File: config.mk
export PLATFORM = asap7
export DESIGN_NAME = ddc_ctrl
export DESIGN_NICKNAME = d
export VERILOG_FILES = /design/src/rtl/ddc_pkg.sv /design/src/rtl/ddc_ctrl_fifo.sv /design/src/rtl/ddc_ctrl.sv
export SDC_FILE = /design/constraint.sdc
export NUM_CORES = 1
export LEC_CHECK = 0
export BUFFER_PORTS_ARGS = -buffer_cell BUFx4_ASAP7_75t_R
export CORE_MARGIN = 1
export CORE_UTILIZATION = 55
export CORNER = BC
export DETAILED_ROUTE_END_ITERATION = 12
export PLACE_DENSITY = 0.78
export SLEW_MARGIN = 20
export SYNTH_ARGS = -nofsm -noshare
export SYNTH_HDL_FRONTEND = slang
export SYNTH_SLANG_ARGS = --single-unit
export TNS_END_PERCENT = 30
File: constraint.sdc
# times in ps, capacitances in fF
create_clock -name clk -period 230 [get_ports clk]
set_clock_uncertainty 10 [all_clocks]
set_input_delay 46 -clock clk [delete_from_list [all_inputs] [get_ports clk]]
set_output_delay 46 -clock clk [all_outputs]
set_load 1 [all_outputs]
File: src/rtl/ddc_pkg.sv
// Shared constants and FSM encoding for the DDC chain and its sequencing controller.
package ddc_pkg;

    localparam int DDC_FSZ = 26;
    localparam int DDC_OSZ = 16;

    typedef enum logic [1:0] {
        ST_IDLE   = 2'd0,
        ST_RESET  = 2'd1,
        ST_SETTLE = 2'd2,
        ST_RUN    = 2'd3
    } ddc_state_e;

endpackage

File: src/rtl/ddc_ctrl_fifo.sv
// Small synchronous FIFO for settled I/Q pairs; head is taken straight from registers.
module ddc_ctrl_fifo #(
    parameter int W     = 32,
    parameter int DEPTH = 4
) (
    input  logic         clk,
    input  logic         reset_n,
    input  logic         flush,
    input  logic         push,
    input  logic         pop,
    input  logic [W-1:0] din,
    output logic [W-1:0] dout,
    output logic         valid,
    output logic         full
);

    localparam int AW = $clog2(DEPTH);

    logic [W-1:0]  mem [DEPTH];
    logic [AW-1:0] wr_ptr, rd_ptr;
    logic [AW:0]   count;
    logic          wr_en, rd_en;

    // A full FIFO still accepts a push when the head leaves in the same cycle.
    assign wr_en = push && (!full || pop);
    assign rd_en = pop && valid;
    assign valid = (count != '0);
    assign full  = (count == (AW+1)'(DEPTH));
    assign dout  = valid ? mem[rd_ptr] : '0;

    always_ff @(posedge clk or negedge reset_n) begin
        if (!reset_n) begin
            wr_ptr <= '0;
            rd_ptr <= '0;
            count  <= '0;
        end else if (flush) begin
            wr_ptr <= '0;
            rd_ptr <= '0;
            count  <= '0;
        end else begin
            if (wr_en) wr_ptr <= wr_ptr + AW'(1);
            if (rd_en) rd_ptr <= rd_ptr + AW'(1);
            count <= count + (AW+1)'(wr_en) - (AW+1)'(rd_en);
        end
    end

    always_ff @(posedge clk) begin
        if (wr_en && !flush) mem[wr_ptr] <= din;
    end

endmodule

File: src/rtl/ddc_ctrl.sv
// DDC sequencing controller: owns DDC reset and tuning word, flushes on retune,
// discards settling samples and buffers settled I/Q toward a valid/ready consumer.
module ddc_ctrl
    import ddc_pkg::*;
#(
    parameter int FSZ        = DDC_FSZ,
    parameter int OSZ        = DDC_OSZ,
    parameter int RST_CYCLES = 4,
    parameter int SETTLE     = 8,
    parameter int FIFO_DEPTH = 4
) (
    input  logic                  clk,
    input  logic                  reset_n,
    input  logic                  enable,
    input  logic                  cfg_wr,
    input  logic [FSZ-1:0]        cfg_freq,
    input  logic                  cfg_ns_en,
    output logic                  cfg_busy,
    output logic                  running,
    output logic                  ddc_reset,
    output logic [FSZ-1:0]        ddc_lo_freq,
    output logic                  ddc_lo_ns_en,
    input  logic                  ddc_valid,
    input  logic signed [OSZ-1:0] ddc_i,
    input  logic signed [OSZ-1:0] ddc_q,
    output logic                  m_valid,
    input  logic                  m_ready,
    output logic signed [OSZ-1:0] m_i,
    output logic signed [OSZ-1:0] m_q,
    output logic                  overflow,
    input  logic                  ovf_clr
);

    localparam int CMAX = (RST_CYCLES > SETTLE) ? RST_CYCLES : SETTLE;
    localparam int CW   = $clog2(CMAX);

    ddc_state_e     state, next_state;
    logic [CW-1:0]  cnt;
    logic           load_cfg, cnt_clr, flush;
    logic           push, pop, drop, fifo_full;
    logic [FSZ-1:0] pend_freq;
    logic           pend_ns_en;
    logic [2*OSZ-1:0] fifo_dout;

    always_comb begin
        next_state = state;
        case (state)
            ST_IDLE:   if (enable) next_state = ST_RESET;
            ST_RESET:  if (cnt == CW'(RST_CYCLES-1)) next_state = ST_SETTLE;
            ST_SETTLE: if (ddc_valid && cnt == CW'(SETTLE-1)) next_state = ST_RUN;
            ST_RUN:    next_state = ST_RUN;
            default:   next_state = ST_IDLE;
        endcase
        // A retune restarts the flush; dropping enable overrides everything.
        if (cfg_wr && state != ST_IDLE) next_state = ST_RESET;
        if (!enable) next_state = ST_IDLE;
    end

    assign load_cfg = (next_state == ST_RESET) && ((state != ST_RESET) || cfg_wr);
    assign cnt_clr  = (next_state != state) || load_cfg;
    assign flush    = (next_state == ST_IDLE) || load_cfg;
    assign push     = (state == ST_RUN) && (next_state == ST_RUN) && ddc_valid;
    assign pop      = m_valid && m_ready;
    assign drop     = push && fifo_full && !pop;

    always_ff @(posedge clk or negedge reset_n) begin
        if (!reset_n) begin
            state <= ST_IDLE;
            cnt   <= '0;
        end else begin
            state <= next_state;
            if (cnt_clr)
                cnt <= '0;
            else if (state == ST_RESET || (state == ST_SETTLE && ddc_valid))
                cnt <= cnt + CW'(1);
        end
    end

    // The word written in the same cycle as a retune is the one applied.
    always_ff @(posedge clk or negedge reset_n) begin
        if (!reset_n) begin
            pend_freq    <= '0;
            pend_ns_en   <= 1'b0;
            ddc_lo_freq  <= '0;
            ddc_lo_ns_en <= 1'b0;
        end else begin
            if (cfg_wr) begin
                pend_freq  <= cfg_freq;
                pend_ns_en <= cfg_ns_en;
            end
            if (load_cfg) begin
                ddc_lo_freq  <= cfg_wr ? cfg_freq  : pend_freq;
                ddc_lo_ns_en <= cfg_wr ? cfg_ns_en : pend_ns_en;
            end
        end
    end

    always_ff @(posedge clk or negedge reset_n) begin
        if (!reset_n)     overflow <= 1'b0;
        else if (drop)    overflow <= 1'b1;
        else if (ovf_clr) overflow <= 1'b0;
    end

    assign ddc_reset = (state == ST_IDLE) || (state == ST_RESET);
    assign cfg_busy  = (state == ST_RESET) || (state == ST_SETTLE);
    assign running   = (state == ST_RUN);

    ddc_ctrl_fifo #(
        .W     (2*OSZ),
        .DEPTH (FIFO_DEPTH)
    ) u_fifo (
        .clk     (clk),
        .reset_n (reset_n),
        .flush   (flush),
        .push    (push),
        .pop     (pop),
        .din     ({ddc_i, ddc_q}),
        .dout    (fifo_dout),
        .valid   (m_valid),
        .full    (fifo_full)
    );

    assign {m_i, m_q} = fifo_dout;

endmodule

After elaboration in Yosys (flattened, before gate mapping). Memories as Yosys holds them, arrays and structs flattened. Cells that the tools add are included.

Bits of input ports: 66. Memories: 1. Bits in registers: 67. Logic and storage cells: 75. Output and inout port bits: 64. RAM bits: 128.

Muxes and demuxes: 19. Eq/ne operators: 10. Reduce and logical (&&, ||, !) cells: 30. Add/subtract/negate cells: 5.

Memories: u_fifo.mem (words 4, width 32, rd ports 1, clocked after Yosys merged registers in 0, write ports 1, line ddc_ctrl_fifo.sv:19) `logic [W-1:0] mem [DEPTH];`.

Operators with widths (number): two-way mux 32 bit (1); two-way mux 26 bit (1); two-way mux 2 bit (8); logical AND 1 bit (12); nonzero test 2 bit (5); two-way mux 3 bit (3); one-hot mux 2 bit (4 select lines) (1); logical OR 1 bit (7); equality test 2 bit, second input constant (3); equality test 3 bit, second input constant (2); two-way mux 1 bit (5); adder 2 x 1 -> 2 bit, second input constant (2); equality test 2 x 1 -> 1 bit, second input constant (2); zero test 2 bit (2); adder 3 x 1 -> 3 bit (1); adder 3 x 1 -> 3 bit, second input constant (1); equality test 3 x 2 -> 1 bit, second input constant (1); zero test 1 bit (3); nonzero test 3 bit (1); subtractor 3 x 1 -> 3 bit (1); != test 2 x 1 -> 1 bit, second input constant (1); != test 2 bit (1).

Logic depth before layout (Yosys ltp).
Depth in word-level cells: 13. Mapped depth: 8. Mapped depth without buffers: 5.

Cells and area by module. Synthesis repeated with hierarchy kept, for this count alone.

Cell total of the unflattened synthesis: 1007. Area, all modules: 133.174 µm².

By module, submodules not included: ddc_ctrl_fifo (seq. area each 39.978 µm², area an instance 93.341 µm², cells an instance 756, instances 1); ddc_ctrl (seq. area each 22.745 µm², area an instance 39.833 µm², cells an instance 251, instances 1).

Least setup slack after synthesis. Ideal clock, no wire load.

Path kind: reg2reg. From: register state[1]. To: memory u_fifo.mem[3][10]. Path slack: 10.6 ps. Required time: 205.0 ps. Buffers on the path: 3. Cell stages (with the launch flop): 8. Setup time: 15.0 ps. Arrival time: 194.4 ps. Cell sequence: DFFASRHQNx1 > BUFx6f > OR5x1 > OR4x1 > BUFx6f > BUFx6f > NAND2x1 > OA21x2.

Longest elaborated chain between the ends: 11. Elaborated cells on any way between the ends: 25. Classes of those cells: eq/ne: 6; mux: 7; reduce/logical: 12.

Ends and longest elaborated chain: start: declaration (line ddc_ctrl.sv:37) `ddc_state_e state, next_state;`; start signal: assignment (line ddc_ctrl.sv:71) `state <= next_state;`; equality test 2 bit, or another cell as far along (line ddc_ctrl.sv:47, ddc_ctrl.sv:62); one-hot mux 2 bit (4 select lines) or logical AND 1 bit (tied branches) (line ddc_ctrl.sv:47, ddc_ctrl.sv:55); two-way mux 2 bit (line ddc_ctrl.sv:55) `if (cfg_wr && state != ST_IDLE) next_state = ST_RESET;`; two-way mux 2 bit (line ddc_ctrl.sv:56) `if (!enable) next_state = ST_IDLE;`; equality test 2 bit or equality test 2 x 1 -> 1 bit (tied branches) (line ddc_ctrl.sv:62, ddc_ctrl.sv:59); logical AND 1 bit (on tied branches) (line ddc_ctrl.sv:62, ddc_ctrl.sv:59); logical AND 1 bit or logical OR 1 bit (tied branches) (line ddc_ctrl.sv:62, ddc_ctrl.sv:61); logical AND 1 bit or zero test 1 bit (tied branches) (line ddc_ctrl_fifo.sv:25, ddc_ctrl_fifo.sv:48); logical AND 1 bit * (line ddc_ctrl_fifo.sv:48) `if (wr_en && !flush) mem[wr_ptr] <= din;`; two-way mux 1 bit * (line ddc_ctrl_fifo.sv:48); two-way mux 1 bit (not written as such) * (line ddc_ctrl_fifo.sv:48); end: declaration (line ddc_ctrl_fifo.sv:19).

Mark *: on every way between the ends. The rest lies on a longest branch, timed or not.

Final worst setup path.
From: register u_fifo.rd_ptr[0]. To: output m_i[8].

Longest elaborated chain between the ends: 2.

Ends and longest elaborated chain: start: declaration (line ddc_ctrl_fifo.sv:20) `logic [AW-1:0] wr_ptr, rd_ptr;`; start signal: assignment (line ddc_ctrl_fifo.sv:42) `if (rd_en) rd_ptr <= rd_ptr + AW'(1);`; memory (4 x 32 bit); two-way mux 32 bit (line ddc_ctrl_fifo.sv:29) `assign dout = valid ? mem[rd_ptr] : '0;`; end: declaration (line ddc_ctrl.sv:28) `output logic signed [OSZ-1:0] m_i,`.

No other way between the ends.

==> impl_metrics.ini <==
[outcome]
outcome = finished, violations left
violations = negative setup slack

[route]
drc = 0
drt_iter0_drc = 201
wl_m2_um = 906
wl_per_cell_um = 1.718
drtPass1Iterations = 4
wl_m3_um = 1141
ant_nets = 0
vias = 8714
finalWirelength_um = 2309
routed-wl-m4_um = 170
vias_per_cell = 6.484

[floorplan]
fp.dieH_um = 17.46
start_util_pct = 56.49
die_area_sq_um = 304.8
coreArea_sq_um = 232.7
ios = 130
die_w_um = 17.46
num_rows = 56

[synthesis]
yosysUniqueCellTypes = 30
synth_top_area_share_pct = 28.39
synth_top_area_cell = DFFHQNx1
ys_ff_latch = 195
synth-main-ff-cell = DFFHQNx1
avgSynthCellArea_sq_um = 0.1371
syn_inst = 959
syn_area_sq_um = 131.5
ys_seq_area_share_pct = 47.72
yosys_warnings = 1
synthArstFlopShare_pct = 34.36
synth.area.top_cells = DFFHQNx1 (28%), DFFASRHQNx1 (19%), NAND2x1 (8.5%)

[placed_design]
place.gp.congestion = 0.5423
dp.cells = 1240
place_hpwl_um = 1525
dp_slack_ps = -3.749
port_buffers = 129

[power_and_ir_drop]
p_total_mw = 2.694
leakagePower_nw = 108.2
p_per_area_nw_per_um2 = 16700
vdd_drop_max_v = 0.009439

[finish]
final_nets = 1285
fillers = 1205
drive_above_1_share_pct = 41.15
mostFrequentLayoutCells = NOR2x1 (128), DFFHQNx1 (128), BUFx4 (127)
fin_util_pct = 69.34
n_antenna_cell = 0
stdcell_count = 1344
syn_to_final_growth_pct = 22.74

[global_routing]
grt.overflow.total = 0
grt_max_degree = 68
track_usage_pct = 9.248
first_global_vias = 8147
grt_pass1_wl_um = 3744

[timing]
setup_slack_ps = -55.75
setup-violations-final = 34
fin_crit_ps = 285.8
slew-limit-headroom_pct = 48.68
post-route-period-util_pct = 124.2
max_freq_ghz = 3.500
maxSlewViolCount = 0
hold_violations = 0
worst_pin_slew_ps = 164.2
rsz0062_at_grt = yes

[worst_setup_path]
worst_ep_arrival_time_ps = 230
crit_required_ps = 174
critPathKind = flip-flop to output port
critPathLaunch = u_fifo.rd_ptr[0]
r2r-end = u_fifo.mem[3][4]
ff2ff_setup_slack_ps = 2
crit_path_end_kind = output port
setup.worst_path.end = m_i[8]
r2r_cells = 5
reg2reg_from = state[1]
crit_path_start_kind = flip-flop
cp_max_fo = 20

[clocking]
clkSinkCount = 195
clk_path_buf_depth = 2
root_buffer = BUFx4
cts_buffers = 17
tritoncts = done
cts.reportedPaths.clkPinSlew_ps = 16
htree_levels = 4
clock_latency_ps = 64

[run]
max_cap_viol_count = 0

[worst_hold_path]
holdPathStages = 4
min_path_type = input port to flip-flop
metrics by stage:
| stage | TNS (ps) | instance area (sq um) | hold slack, ps |
|---|---|---|---|
| 2_1_floorplan | 0 | 134.3 | 19.10 |
| 3_3_place_gp | -47.20 | 148.1 | 28.34 |
| 3_5_place_dp | -73.47 | 148.1 | 28.74 |
| 4_1_cts | -1527 | 160.1 | 0.6717 |
| 5_1_grt | -1940 | 161.3 | 0.01867 |
| 6_report | -1685 | 161.3 | 1.500 |
critical path, stage by stage, from the launching register on:
cell	delay, ps
DFFASRHQNx1	43
BUFx6f	20
BUFx12f	22
NAND2x1	7
OA211x2	25
OA21x2	17
BUFx4	18
registers in the layout, indices dropped and copies added (netlist names), 2 cells and up:
signal,count
u_fifo.count,3
state,2
u_fifo.mem,128
cnt,3
u_fifo.rd_ptr,2
ddc_lo_freq,26
pend_freq,26
u_fifo.wr_ptr,2
worst min path at each step:
stage	from	slack [ps]	end
floorplan	reset_n	19	cnt[0]
global placement	overflow	28	overflow
detailed placement	overflow	29	overflow
CTS	enable	0.7	state[0]
global route	ddc_i[12]	0.02	u_fifo.mem[1][28]
finish	enable	2	state[0]
area by class of cell:
cell class / instances / area [sq um] / area share (%)
Timing Repair Buffer: 241 / 24.04 / 14.90
Tap cell: 112 / 3.266 / 2.024
Clock buffer: 21 / 4.549 / 2.819
Inverter: 106 / 4.695 / 2.910
Tie cell: 67 / 2.931 / 1.816
Multi-Input combinational cell: 591 / 56.91 / 35.27
Sequential cell: 195 / 62.72 / 38.88
Clock inverter: 11 / 2.231 / 1.383
cell usage after synthesis (10+ instances only):
| master | number |
|---|---|
| DFFHQNx1 | 128 |
| NAND2x1 | 128 |
| NOR2x1 | 128 |
| INVx1 | 105 |
| OA21x2 | 95 |
| AO21x1 | 80 |
| DFFASRHQNx1 | 67 |
| OA211x2 | 64 |
| AO21x2 | 48 |
| BUFx2 | 36 |
| BUFx3 | 13 |
| AND2x2 | 10 |
what timing repair did:
item	4_1_cts	5_1_grt
gates cloned	0	3
gates resized for setup	10	13
setup buffers	2	0
pin swaps	1	1
hold endpoints to repair	178	11
hold buffers	63	4
endpoints found under the setup margin	34	34
cells by family after synthesis:
logic type      count (synthesis)  synth area share, %
compound gates                295                22.86
xor+xnor                        7               0.8540
buf+inv                       172                9.095
flops                         195                47.72
other cells                     1              0.03327
simple gates                  289                19.44
report_power, final:
part	internal [mW]	switching (mW)
Clock	0.602	0.530
Sequential	1.24	0.0341
Combinational	0.166	0.120
Total	2.01	0.685
per-layer routing:
metal	track usage, %	share of wire, %
M2	21.23	39
M5	2.904	3.9
M3	18.64	49
M7	0	0
M4	2.550	7.4
M6	0	0
(Power assumes the default switching activity.)
